==> src/rtl/l2_bus_initiator.sv <==
// l2_bus_initiator: arbitrates NUM_CORES L1 requesters onto the shared L2
// request interface. Stores are written through to L2 and dmem; loads read
// dmem first, then look up / fill L2 and return data to the winning core.
// Optional macro BUS_RR_ARB_EN selects round-robin arbitration; when it is
// undefined, fixed priority is used (core 0 highest).
module l2_bus_initiator #(
  parameter int NUM_CORES = 2,
  parameter int CNT_W     = 16
) (
  input  logic                    clk,
  input  logic                    reset,
  input  logic [NUM_CORES-1:0]    req_valid,
  input  logic [NUM_CORES-1:0]    req_we,
  input  logic [NUM_CORES*32-1:0] req_addr,
  input  logic [NUM_CORES*32-1:0] req_wdata,
  output logic [NUM_CORES-1:0]    req_ack,
  output logic [31:0]             resp_rdata,
  output logic [6:0]              opcode_out,
  output logic [31:0]             bus_address_out,
  output logic [31:0]             bus_data_out,
  output logic [31:0]             l2_fill_data,
  input  logic [1:0]              cache_hit_in,
  input  logic [31:0]             data_from_L2,
  output logic                    dmem_rd_en,
  output logic                    dmem_wr_en,
  output logic [31:0]             dmem_addr,
  output logic [31:0]             dmem_wdata,
  input  logic [31:0]             dmem_rdata,
  input  logic                    dmem_rvalid,
  output logic [CNT_W-1:0]        l2_hit_count,
  output logic [CNT_W-1:0]        l2_miss_count
);

  localparam int IDX_W = (NUM_CORES > 2) ? 2 : 1;
  localparam logic [6:0] OP_IDLE  = 7'b0000000;
  localparam logic [6:0] OP_LOAD  = 7'b0000011;
  localparam logic [6:0] OP_STORE = 7'b0100011;

  typedef enum logic [2:0] {
    S_IDLE,
    S_STORE,
    S_MEM_RD,
    S_LOOKUP,
    S_ACK
  } state_t;

  state_t state_reg, state_next;

  logic [IDX_W-1:0] winner_reg;
  logic [31:0]      addr_reg;
  logic [31:0]      wdata_reg;
  logic [31:0]      fill_reg;
  logic [31:0]      rdata_reg;
  logic [CNT_W-1:0] hit_cnt_reg;
  logic [CNT_W-1:0] miss_cnt_reg;
  logic [1:0]       hit_cap_reg;
  logic [31:0]      l2_data_cap_reg;

  logic [31:0] core_addr  [NUM_CORES];
  logic [31:0] core_wdata [NUM_CORES];

  // Split the flattened request buses into per-core words
  genvar gi;
  generate
    for (gi = 0; gi < NUM_CORES; gi++) begin : g_unpack
      assign core_addr[gi]  = req_addr[32*gi +: 32];
      assign core_wdata[gi] = req_wdata[32*gi +: 32];
    end
  endgenerate

  logic             grant_any;
  logic [IDX_W-1:0] grant_idx;

`ifdef BUS_RR_ARB_EN
  logic [IDX_W-1:0] ptr_reg;

  // Round-robin search starting at the pointer; lowest offset wins
  always_comb begin
    int cand;
    grant_any = 1'b0;
    grant_idx = '0;
    cand      = 0;
    for (int off = NUM_CORES - 1; off >= 0; off--) begin
      cand = int'(ptr_reg) + off;
      if (cand >= NUM_CORES) cand = cand - NUM_CORES;
      if (req_valid[IDX_W'(cand)]) begin
        grant_any = 1'b1;
        grant_idx = IDX_W'(cand);
      end
    end
  end

  // Pointer advances past each winner
  always_ff @(posedge clk) begin
    if (reset) begin
      ptr_reg <= '0;
    end else if (state_reg == S_IDLE && grant_any) begin
      if (grant_idx == IDX_W'(NUM_CORES - 1)) ptr_reg <= '0;
      else                                    ptr_reg <= grant_idx + IDX_W'(1);
    end
  end
`else
  // Fixed priority: lowest requesting index wins
  always_comb begin
    grant_any = 1'b0;
    grant_idx = '0;
    for (int off = NUM_CORES - 1; off >= 0; off--) begin
      if (req_valid[IDX_W'(off)]) begin
        grant_any = 1'b1;
        grant_idx = IDX_W'(off);
      end
    end
  end
`endif

  // State register plus transaction context and statistics
  always_ff @(posedge clk) begin
    if (reset) begin
      state_reg    <= S_IDLE;
      winner_reg   <= '0;
      addr_reg     <= '0;
      wdata_reg    <= '0;
      fill_reg     <= '0;
      rdata_reg    <= '0;
      hit_cnt_reg  <= '0;
      miss_cnt_reg <= '0;
    end else begin
      state_reg <= state_next;
      case (state_reg)
        S_IDLE: begin
          if (grant_any) begin
            winner_reg <= grant_idx;
            addr_reg   <= core_addr[grant_idx];
            wdata_reg  <= core_wdata[grant_idx];
            rdata_reg  <= '0;
          end
        end
        S_MEM_RD: begin
          if (dmem_rvalid) fill_reg <= dmem_rdata;
        end
        S_LOOKUP: begin
          // Only the 10 code counts as a hit; 01, 00 and 11 take the fill data
          if (hit_cap_reg == 2'b10) begin
            rdata_reg <= l2_data_cap_reg;
            if (hit_cnt_reg != '1) hit_cnt_reg <= hit_cnt_reg + CNT_W'(1);
          end else begin
            rdata_reg <= fill_reg;
            if (miss_cnt_reg != '1) miss_cnt_reg <= miss_cnt_reg + CNT_W'(1);
          end
        end
        default: ;
      endcase
    end
  end

  // Lookup response captured on the falling edge, before L2 applies its own update
  always_ff @(negedge clk) begin
    if (reset) begin
      hit_cap_reg     <= 2'b00;
      l2_data_cap_reg <= '0;
    end else if (state_reg == S_LOOKUP) begin
      hit_cap_reg     <= cache_hit_in;
      l2_data_cap_reg <= data_from_L2;
    end
  end

  // Next-state and per-state output decode
  always_comb begin
    state_next      = state_reg;
    req_ack         = '0;
    resp_rdata      = '0;
    opcode_out      = OP_IDLE;
    bus_address_out = '0;
    bus_data_out    = '0;
    l2_fill_data    = '0;
    dmem_rd_en      = 1'b0;
    dmem_wr_en      = 1'b0;
    dmem_addr       = '0;
    dmem_wdata      = '0;
    case (state_reg)
      S_IDLE: begin
        if (grant_any) state_next = req_we[grant_idx] ? S_STORE : S_MEM_RD;
      end
      S_STORE: begin
        opcode_out      = OP_STORE;
        bus_address_out = addr_reg;
        bus_data_out    = wdata_reg;
        dmem_wr_en      = 1'b1;
        dmem_addr       = addr_reg;
        dmem_wdata      = wdata_reg;
        state_next      = S_ACK;
      end
      S_MEM_RD: begin
        dmem_rd_en = 1'b1;
        dmem_addr  = addr_reg;
        if (dmem_rvalid) state_next = S_LOOKUP;
      end
      S_LOOKUP: begin
        opcode_out      = OP_LOAD;
        bus_address_out = addr_reg;
        l2_fill_data    = fill_reg;
        state_next      = S_ACK;
      end
      S_ACK: begin
        req_ack[winner_reg] = 1'b1;
        resp_rdata          = rdata_reg;
        state_next          = S_IDLE;
      end
      default: state_next = S_IDLE;
    endcase
  end

  assign l2_hit_count  = hit_cnt_reg;
  assign l2_miss_count = miss_cnt_reg;

endmodule

==> config.mk <==
export PLATFORM = asap7
export DESIGN_NAME = l2_bus_initiator
export DESIGN_NICKNAME = d
export VERILOG_FILES = /design/src/rtl/l2_bus_initiator.sv
export SDC_FILE = /design/constraint.sdc
export NUM_CORES = 1
export LEC_CHECK = 0
export ABC_AREA = 1
export ABC_CLOCK_PERIOD_IN_PS = 390
export BUFFER_PORTS_ARGS = -buffer_cell BUFx2_ASAP7_75t_R
export CAP_MARGIN = 20
export CORE_MARGIN = 2
export CORE_UTILIZATION = 56
export CORNER = TC
export CTS_BUF_LIST = BUFx8_ASAP7_75t_R
export DETAILED_ROUTE_END_ITERATION = 8
export GPL_TIMING_DRIVEN = 0
export PLACE_DENSITY = 0.89
export SLEW_MARGIN = 25
export SYNTH_ARGS = -nofsm -noshare
export SYNTH_HDL_FRONTEND = slang
export SYNTH_SLANG_ARGS = --single-unit
==> constraint.sdc <==
# times in ps, capacitances in fF
create_clock -name clk -period 390 [get_ports clk]
set_input_delay 0 -clock clk [delete_from_list [all_inputs] [get_ports clk]]
set_output_delay 0 -clock clk [all_outputs]
set_load 3 [all_outputs]
==> results.md, run 1 <==
- Via count: 14300
- RSZ-0062 raised after global routing: true
- Setup ws final: -36.3 ps
- Clk slew on worst S/H paths: 21 ps
- Seq cells post-synth: 197
- Power Total: 1.46 mW
- DP Wirelength: 3.36 mm
- Yosys cell types: 27
- Clock power share: 0.317
- Pwr Density: 6800 mW/mm^2
- Startpoint types: register
- WP buf/inv: 4
- Placed Area: roughly 180 sq um
- Top delay family on crit path: buffers and inverters
- Clk buf depth: 2
- CTS tree: done
- Clock Sinks: about 200
- Max stage delay on crit path: 60 ps
- Initial DRC count: 252
- R2R Setup Slk: -36 ps
- Combinational Power Share: 0.219
- Clock Skew: approximately 7.4 ps
- Most instantiated library cell after synthesis: NOR2x1
- Final Hold Fails: 0
- WL final: 5.15 mm
- Die Width: 20.2 um
- Post-synth top area share: 0.322
- Total track usage: 0.145
- Gr busiest metal: M3
- Synth Flop Type: DFFHQNx1
- Crit path kind: register to register
- Max Cap Violations: 0
- Synth area leaders: DFFHQNx1, NOR2x1, NAND2x1
- Post-synth ARST share: 0
- Slowest CP cell: DFFLQNx1
- Switching fraction of total power: 0.321
- Critical path data required time: 444 ps
- P&R area growth vs syn: 45.8%
- Worst setup EP type: register
- Worst-path cell chain: INVx2 -> NOR2x2 -> INVx3 -> NAND2x2 -> BUFx3 -> BUFx4f -> OAI22x1 -> OA21x2
- Largest fanout on the critical path: 5
- Mapped cell area: 148 sq um
- Vias in the first global route: 13400
- Nets: 2117
- Post-synth top cells: NOR2x1, NAND2x1, DFFHQNx1
- Port Buffer Count: roughly 360
- Vias per inst: 6.98
- # IOs: 436
- GR Util M2: 0.285
- Tightest Hold Check Type: input pin to register
- Final Instance Area: approximately 220 sq um
- Root Driver: BUFx8
- Relative slew slack: 0.782
- M4 Usage GRT: 0.0871
- Synth Area per Inst: around 0.12 sq um
- Seq/Total Area, Yosys: 0.389
- Initial DRT Pass Iterations: 4
- Die height: 20.2 um
- P_sw: 0.469 mW
- M3 Track Usage GR: 0.290
- H-tree depth: 4
- Fin. max-slew vios: 0
- Core area: 257 sq um
- Seq pwr share: 0.463
- Grt ovf: 0
- Avg WL per Cell: around 2.5 um
- Slew @ Worst Pin: 69.8 ps
- Final weighted congestion in routability-driven placement: 0.656
- Starting Density: 0.574
- Row cnt: a little under 60
- Hold WS: 8.64 ps
- Arr. time, crit path: 480 ps
- Status: finished, violations left
- Violated checks: negative setup slack
- Synth Warn #: 1
- Die footprint: between 400 and 500 sq um
- Int Pwr: about 1 mW
- Setup violators final: 98
- Largest net degree at the start of global routing: 22
- Clk Latency, worst-skew pair: 69 ps
- Global-route wire length before repair: 7.57 mm
- Total CTS buffers: 17
- Area leader, netlist: DFFHQNx1
- Share of cells above drive strength 1: 0.576
- ANT nets after route: 0
- DRC violations left: 0
- Lkg Pwr: 222 nW
- Number of diodes: 0
- Max VDD drop: 3290 uV
- Syn Inst Count: 1191
layout make-up:
| cell class | count | area [sq um] |
|---|---|---|
| clock inverters | 14 | 4.13 |
| repair buffers | 702 | 53.5 |
| multi-input cells | 749 | 76.3 |
| well taps | 118 | 3.44 |
| inverters | 117 | 5.28 |
| tie cells | 5 | 0.219 |
| plain buffers | 127 | 11.6 |
| fillers | 924 | 42.1 |
| clock buffers | 18 | 3.15 |
| flip-flops and latches | 197 | 57.5 |
cells in the final DEF (no fill, tap or decap), types with 2 or more instances in the layout:
master        netlist  routed
BUFx4f              0       6
XOR2x2             11      11
BUFx2             103     743
CKINVDCx10          0       3
CKINVDCx5p33        0       2
NAND2x2             4      17
INVx3               1       3
BUFx3              22      44
BUFx6f              2      25
OA211x2           130     130
NAND3x1             2       2
BUFx12f             0      10
BUFx8               0      18
AND2x4              0       2
CKINVDCx8           0       2
INVx1             113     109
NOR2x1            185     182
CKINVDCx6p67        0       2
OAI21x1            16      16
OA21x2             36      36
DFFHQNx1          163     162
AOI21x1            42      42
NOR2x2              5       8
OAI22x1            32      32
TIELOx1             1       5
AO21x1             26      26
NAND2x1           176     163
AND3x1             42      42
DFFLQNx1           34      34
AND2x2             37      35
INVx2               3       5
metal layers:
layer  vias up  wire length (um)  part of all wire
M7           -                 0                 0
M6           0                 0                 0
M5           2               257             0.050
M4         239               926              0.18
M3        1463              2410              0.47
M2        7312              1550              0.30
M1        5278                 -                 -
stage by stage:
stage | utilization | cells | TNS [ps] | setup WS (ps)
floorplan | - | 1195 | -3240 | -48.0
global placement | 0.692 | 1676 | -4969 | -70.5
detailed placement | 0.692 | 1676 | -5217 | -75.1
CTS | 0.829 | 2039 | -2423 | -34.7
global route | 0.836 | 2047 | -3220 | -42.5
finish | 0.836 | 2047 | -2642 | -36.3
worst reg2reg max path: stages (launching register included):
cell and delay [ps]:
DFFLQNx1 60, INVx2 16, NOR2x2 18, INVx3 16
NAND2x2 17, BUFx3 26, BUFx4f 24, OAI22x1 15
OA21x2 26
kinds of logic (layout without fill, tap and decap cells):
| family | Yosys count | in the layout | share of synthesized area |
|---|---|---|---|
| AOI/OAI and AO/OA | 282 | 282 | 0.221 |
| xor gates and xnor gates | 11 | 11 | 0.0120 |
| buffers and inverters | 244 | 978 | 0.101 |
| DFF | 197 | 197 | 0.389 |
| other | 1 | 5 | 0.000296 |
| and+or+nand+nor | 456 | 456 | 0.277 |
power by group through the flow:
stage,sequential [mW],combinational (mW),clock (mW)
finish,0.678,0.321,0.465
global route,0.679,0.329,0.479
CTS,0.676,0.303,0.462
detailed placement,0.700,0.231,0
global placement,0.699,0.228,0
floorplan,0.695,0.168,0
path summary, 6_finish.rpt:
kind | start | endpoint | cells past startpoint
worst max-delay path | hit_cap_reg[0]$_SDFFE_NP0P_ | rdata_reg[19]$_SDFFE_PP0P_ | 8
worst min-delay path | req_we[0] | state_reg[1]$_SDFFE_PP0P_ | 6
worst max register to register | hit_cap_reg[0]$_SDFFE_NP0P_ | rdata_reg[19]$_SDFFE_PP0P_ | 8
worst min register to register | l2_hit_count[15]$_SDFFE_PP0P_ | l2_hit_count[15]$_SDFFE_PP0P_ | 1
timing repair:
action / 4_1_cts / 5_1_grt
cloned: 12 / 2
setup buffers: 23 / 6
hold buffers: 296 / 0
pin swaps: 26 / 8
resized for setup: 78 / 31
endpoints found under the setup margin: 94 / 116
endpoints found under the hold margin: 104 / 0
Power figures use the tool's default switching activity.
==> run 2: changes to the inputs <==
--- a/config.mk
+++ b/config.mk
@@ -9,13 +9,15 @@
 export ABC_CLOCK_PERIOD_IN_PS = 390
 export BUFFER_PORTS_ARGS = -buffer_cell BUFx2_ASAP7_75t_R
 export CAP_MARGIN = 20
+export CELL_PAD_IN_SITES_DETAIL_PLACEMENT = 1
+export CELL_PAD_IN_SITES_GLOBAL_PLACEMENT = 1
 export CORE_MARGIN = 2
-export CORE_UTILIZATION = 56
+export CORE_UTILIZATION = 42
 export CORNER = TC
 export CTS_BUF_LIST = BUFx8_ASAP7_75t_R
 export DETAILED_ROUTE_END_ITERATION = 8
 export GPL_TIMING_DRIVEN = 0
-export PLACE_DENSITY = 0.89
+export PLACE_DENSITY_LB_ADDON = 0.1
 export SLEW_MARGIN = 25
 export SYNTH_ARGS = -nofsm -noshare
 export SYNTH_HDL_FRONTEND = slang
==> run 2 against run 1 <==
Compared with the run above: the flow still finishes with violations (negative setup slack); clock skew is 0.81 ps higher; global-route usage is 1.9 points lower; final area is 0.24% lower; worst setup slack worse by 5.1 ps; die area is 26% higher; sequential share of layout area is 0.064 points higher; register-to-register slack worse by 5 ps; flip-flop and latch count stayed put.
==> results.md, run 2 (same netlist as run 1, synthesis figures left out) <==
- Status: finished, violations left
- Violated checks: negative setup slack
- Largest fanout on the critical path: 6 (+1)
- Worst setup EP type: register
- Crit path kind: register to register
- R2R Setup Slk: -41 ps (-5 ps)
- Max Cap Violations: 0 (unchanged)
- Clock Skew: 8.20 ps (+0.810 ps)
- Clk slew on worst S/H paths: 22 ps (about the same)
- Clk buf depth: 2 (unchanged)
- DRT M2 WL: 1.94 mm (+25%)
- # IOs: 436 (unchanged)
- Worst hold stages: 6 (unchanged)
- Max VDD drop: 2950 uV (-10%)
- DRC violations left: 0 (unchanged)
- Slowest CP cell: DFFLQNx1
- Hold WS: 6.98 ps (-1.66 ps)
- Final Hold Fails: 0 (unchanged)
- Die Width: 22.7 um (+12%)
- Final weighted congestion in routability-driven placement: 0.594 (-9.4%)
- Vias in the first global route: 13600 (+1.6%)
- Initial DRC count: 193 (-23%)
- Total track usage: 0.126 (-0.0190)
- Arr. time, crit path: 485 ps (+5 ps)
- Starting Density: 0.430 (-0.144)
- Hold_sp: req_we[0]
- DP Wirelength: 3.69 mm (+9.9%)
- Die footprint: 517 sq um (+26%)
- Die height: 22.7 um (+12%)
- Relative slew slack: 0.750 (-0.0315)
- Slew @ Worst Pin: 79.9 ps (+10.1 ps)
- Pwr Density: 6660 mW/mm^2 (-2.2%)
- Clk Latency, worst-skew pair: 71 ps (+2 ps)
- Tightest Hold Check Type: input pin to register
- Nets: 2113 (-0.19%)
- H-tree depth: 4 (unchanged)
- Port Buffer Count: 363 (unchanged)
- Setup violators final: 98 (unchanged)
- Vias per inst: 6.74 (-3.4%)
- Top delay family on crit path: flip-flops
- Global-route wire length before repair: 8.07 mm (+6.6%)
- Largest net degree at the start of global routing: 20 (-9.1%)
- Share of cells above drive strength 1: 0.576 (about the same)
- Worst Hold End: state_reg[1]$_SDFFE_PP0P_
- DR WL M3: 2.49 mm (+3.1%)
- WP buf/inv: 3 (-1)
- Setup ws final: -41.3 ps (-5.08 ps)
- Total CTS buffers: 17 (unchanged)
- Initial DRT Pass Iterations: 4 (unchanged)
- Fillers: 2812 (+200%)
- P&R area growth vs syn: 45.4%
- Grt ovf: 0 (unchanged)
- M4 WL: 810 um (-13%)
- Avg WL per Cell: 2.67 um (+6.3%)
- Setup TNS: -2628 ps (+13.4 ps)
- Commonest non-fill, non-tap cells in the layout: BUFx2, NOR2x1, NAND2x1, DFFHQNx1, OA211x2
- RSZ-0062 raised after global routing: true
- CTS tree: done
- Core Util, Final: 0.626 (-0.211)
- Startpoint types: register
- Critical path origin: hit_cap_reg[1]$_SDFFE_NP0P_
- Fin. max-slew vios: 0 (unchanged)
- R2R depth: 8 (unchanged)
- Lkg Pwr: 222 nW (+0.14%)
- Root Driver: BUFx8
- R2R Path End: l2_miss_count[2]$_SDFFE_PP0P_
- Via count: 13900 (-2.7%)
- Row cnt: 68 (+15%)
- Critical path data required time: 444 ps (about the same)
- WL final: 5.51 mm (+7.0%)
- Core area: 343 sq um (+33%)
- Reg2reg start: hit_cap_reg[1]$_SDFFE_NP0P_
- Commonest non-fill, non-tap cell in the layout: BUFx2
- ANT nets after route: 0 (unchanged)
- Number of diodes: 0 (unchanged)
- Clock Sinks: 197 (unchanged)
- Worst-path cell chain: NOR2x2 -> INVx2 -> NAND2x2 -> AOI21x1 -> BUFx6f -> INVx3 -> OAI21x1 -> NOR2x1
- Max stage delay on crit path: 70 ps (+10 ps)
## run 2: cell count changes in the layout (fill, tap and decap cells not counted), sizes merged
cell	delta
BUF	-5
INV	+5
CKINVDC	-4
## run 2: repair_timing
action / 4_1_cts / 5_1_grt
hold endpoints to repair: 104 / 0
cloned: 12 / 1
resized for setup: 90 / 19
setup buffers: 24 / 3
hold buffers: 296 / 0
setup endpoints to repair: 94 / 119
pin swaps: 29 / 33
## run 2: worst max-delay path by stage
stage | endpoint | slack [ps] | depth (start not counted)
CTS | l2_miss_count[6]$_SDFFE_PP0P_ | -42 | 8
floorplan | l2_miss_count[10]$_SDFFE_PP0P_ | -48 | 8
global route | l2_miss_count[2]$_SDFFE_PP0P_ | -50 | 8
detailed placement | l2_data_cap_reg[30]$_SDFFE_NP0P_ | -74 | 7
global placement | l2_data_cap_reg[30]$_SDFFE_NP0P_ | -71 | 6
finish | l2_miss_count[2]$_SDFFE_PP0P_ | -41 | 8
## run 2: worst min-delay path: stages
cell and delay (ps):
BUFx2 14, BUFx2 17, BUFx2 16, INVx1 6, AND4x1 14, OA21x2 22
## run 2: stage by stage
stage | std cells | area [sq um] | power (mW) | setup WS (ps)
after global placement | 1694 | 179 | 0.930 | -70.8
final | 2061 | 215 | 1.43 | -41.3
after global routing | 2061 | 215 | 1.46 | -50.3
after detailed placement | 1694 | 179 | 0.932 | -73.9
after CTS | 2058 | 214 | 1.41 | -41.9
after floorplan | 1195 | 148 | 0.863 | -48.0
## run 2: cell type report
type	instances	area [sq um]	share of cell area
tie	5	0.219	0.00102
sequential	197	57.5	0.268
clock buffer	17	2.97	0.0139
inverter	117	5.26	0.0245
tap	136	3.97	0.0185
timing repair buffer	698	53.6	0.250
clock inverter	15	3.08	0.0143
multi-input combinational	749	76.4	0.356
buffer	127	11.6	0.0542
## run 2: where the power goes
part           internal (mW)  switching (mW)
combinational          0.161           0.157
sequential             0.642          0.0368
clock                  0.176           0.256
total                  0.978           0.450
## run 2: routing by layer
layer,GRT usage,up-vias,part of all wire
M7,0,-,0
M6,0,0,0
M5,0.0391,0,0.050
M4,0.0804,224,0.15
M3,0.245,912,0.45
M2,0.253,7495,0.35
M1,-,5270,-
==> run 3: changes to the inputs <==
--- a/config.mk
+++ b/config.mk
@@ -6,13 +6,13 @@
 export NUM_CORES = 1
 export LEC_CHECK = 0
 export ABC_AREA = 1
-export ABC_CLOCK_PERIOD_IN_PS = 390
+export ABC_CLOCK_PERIOD_IN_PS = 470
 export BUFFER_PORTS_ARGS = -buffer_cell BUFx2_ASAP7_75t_R
 export CAP_MARGIN = 20
 export CELL_PAD_IN_SITES_DETAIL_PLACEMENT = 1
 export CELL_PAD_IN_SITES_GLOBAL_PLACEMENT = 1
 export CORE_MARGIN = 2
-export CORE_UTILIZATION = 42
+export CORE_UTILIZATION = 39
 export CORNER = TC
 export CTS_BUF_LIST = BUFx8_ASAP7_75t_R
 export DETAILED_ROUTE_END_ITERATION = 8
==> constraint.sdc (replaced) <==
# times in ps, capacitances in fF
create_clock -name clk -period 470 [get_ports clk]
set_input_delay 0 -clock clk [delete_from_list [all_inputs] [get_ports clk]]
set_output_delay 0 -clock clk [all_outputs]
set_load 3 [all_outputs]
==> run 3 against run 2 <==
Compared with the run above: the flow now finishes without violations; combinational power decreased by 20%; largest cell class unchanged; critical endpoint is now l2_miss_count[14]$_SDFFE_PP0P_; critical path type unchanged; sequential share of layout area increased by 0.83 points; core utilization decreased by 6.5 points.
==> results.md, run 3 (same netlist as run 1, synthesis figures left out) <==
- Final weighted congestion in routability-driven placement: 0.588 (-1.0%)
- Clk Latency, worst-skew pair: 71 ps (about the same)
- DRC violations left: 0 (unchanged)
- Reg2reg start: hit_cap_reg[0]$_SDFFE_NP0P_
- Clk slew on worst S/H paths: 21 ps (about the same)
- Initial DRT Pass Iterations: 3 (-1)
- # IOs: 436 (unchanged)
- Worst slack at placement: -39.9 ps (+34.0 ps)
- R2R depth: 8 (unchanged)
- Max Cap Violations: 0 (unchanged)
- Root Driver: BUFx8
- ANT nets after route: 0 (unchanged)
- Critical path data required time: 522 ps (+78 ps)
- Critical path origin: hit_cap_reg[0]$_SDFFE_NP0P_
- WL final: 5.18 mm (-6.0%)
- Total track usage: 0.110 (-0.0156)
- Status: completed
- Crit path kind: register to register
- Core Util, Final: 0.560 (-0.0654)
- Share of cells above drive strength 1: 0.563 (-0.0127)
- Core area: 372 sq um (+8.3%)
- Fin. max-slew vios: 0 (unchanged)
- Final Hold Fails: 0 (unchanged)
- Global-route wire length before repair: 7.66 mm (-5.0%)
- Arr. time, crit path: 521 ps (+36 ps)
- CTS tree: done
- CP Capture Point: l2_miss_count[14]$_SDFFE_PP0P_
- DP Wirelength: 3.70 mm (about the same)
- Multi-input gate area: 75.3 sq um (-1.5%)
- Tightest Hold Check Type: input pin to register
- Number of diodes: 0 (unchanged)
- Vias per inst: 6.53 (-3.2%)
- Clock Skew: 8.97 ps (+0.772 ps)
- Nets: 2096 (-0.80%)
- Clock Sinks: 197 (unchanged)
- Relative slew slack: 0.752 (+0.00145)
- Via count: 13400 (-3.7%)
- R2R Path End: l2_miss_count[14]$_SDFFE_PP0P_
- Largest net degree at the start of global routing: 18 (-10%)
- RSZ-0062 raised after global routing: true
- Fillers: 2952 (+5.0%)
- Commonest non-fill, non-tap cells in the layout: BUFx2, NOR2x1, NAND2x1
- Setup violators final: 0 (-100%)
- Initial DRC count: 178 (-7.8%)
- Avg WL per Cell: 2.53 um (-5.5%)
- Vias in the first global route: 13300 (-2.3%)
- Grt ovf: 0 (unchanged)
- Total CTS buffers: 17 (unchanged)
- Port Buffer Count: 363 (unchanged)
- Die Width: 23.5 um (+3.1%)
- R2R Setup Slk: 0.7 ps (+42 ps)
- Largest fanout on the critical path: 10 (+4)
- Pwr Density: 5580 mW/mm^2 (-16%)
- Register area: 57.5 sq um (unchanged)
- H-tree depth: 4 (unchanged)
- Worst hold stages: 6 (unchanged)
- Worst setup EP type: register
- Slew @ Worst Pin: 79.5 ps (-0.463 ps)
- Starting Density: 0.397 (-0.0331)
- Power Total: 1.16 mW (-19%)
- Max VDD drop: 2500 uV (-16%)
- Die height: 23.5 um (+3.1%)
- P&R area growth vs syn: 41.1%
- Setup ws final: 0.682 ps (+42.0 ps)
- Row cnt: 71 (+4.4%)
- Commonest non-fill, non-tap cell in the layout: BUFx2
- Startpoint types: register
- Clk buf depth: 2 (unchanged)
- Lkg Pwr: 206 nW (-7.1%)
- Die footprint: 550 sq um (+6.3%)
## run 3: changes by cell type in the layout (fill, tap and decap cells not counted), sizes merged
| cell | before | now |
|---|---|---|
| BUF | 842 | 827 |
| CKINVDC | 7 | 3 |
| INV | 125 | 127 |
## run 3: routing by layer
| metal | wire length (um) | vias up | GRT usage |
|---|---|---|---|
| M7 | 0 | - | 0 |
| M6 | 10 | 2 | 0.00198 |
| M5 | 310 | 12 | 0.0428 |
| M4 | 681 | 230 | 0.0696 |
| M3 | 2310 | 783 | 0.210 |
| M2 | 1880 | 7125 | 0.219 |
| M1 | - | 5237 | - |
## run 3: critical path, cell delays in order, from the launching register on
cell and delay, ps:
DFFLQNx1 60, INVx2 15, NOR2x2 18, INVx2 17
NAND2x2 18, AOI21x1 24, BUFx6f 30, OAI21x1 16
AOI21x1 13
## run 3: through the flow
step                hold slack (ps)  instance area (sq um)  std cells  setup TNS, ps
floorplan                      19.4                    148       1195           -294
global placement               32.6                    178       1700          -1943
detailed placement             33.8                    178       1700          -2101
CTS                            8.26                    207       2040         -0.105
global route                   8.48                    208       2050           -119
finish                         9.84                    208       2050              0
## run 3: what timing repair did
item,4_1_cts,5_1_grt
hold buffers,297,0
setup endpoints to repair,91,66
pin swaps,2,3
resized for setup,21,11
setup buffers,11,8
endpoints found under the hold margin,104,0
gates cloned,0,2
## run 3: final cells by class
type | count | area share
Buffer | 127 | 0.0506
Clock buffer | 19 | 0.0160
Clock inverter | 13 | 0.00882
Inverter | 117 | 0.0253
Multi-Input combinational cell | 749 | 0.362
Sequential cell | 197 | 0.276
Tap cell | 142 | 0.0199
Tie cell | 5 | 0.00105
Timing Repair Buffer | 681 | 0.241
## run 3: report_power, final
group | switching (mW) | internal (mW)
sequential | 0.0290 | 0.533
combinational | 0.125 | 0.128
clock | 0.195 | 0.152
## run 3: worst min path at each step
stage / from / endpoint / slack [ps]
2_1_floorplan: req_wdata[18] / wdata_reg[18]$_SDFFE_PP0P_ / 19
3_3_place_gp: reset / l2_miss_count[15]$_SDFFE_PP0P_ / 33
3_5_place_dp: reset / l2_miss_count[15]$_SDFFE_PP0P_ / 34
4_1_cts: req_we[0] / state_reg[1]$_SDFFE_PP0P_ / 8
5_1_grt: req_valid[0] / state_reg[1]$_SDFFE_PP0P_ / 8
6_report: req_we[0] / state_reg[1]$_SDFFE_PP0P_ / 10
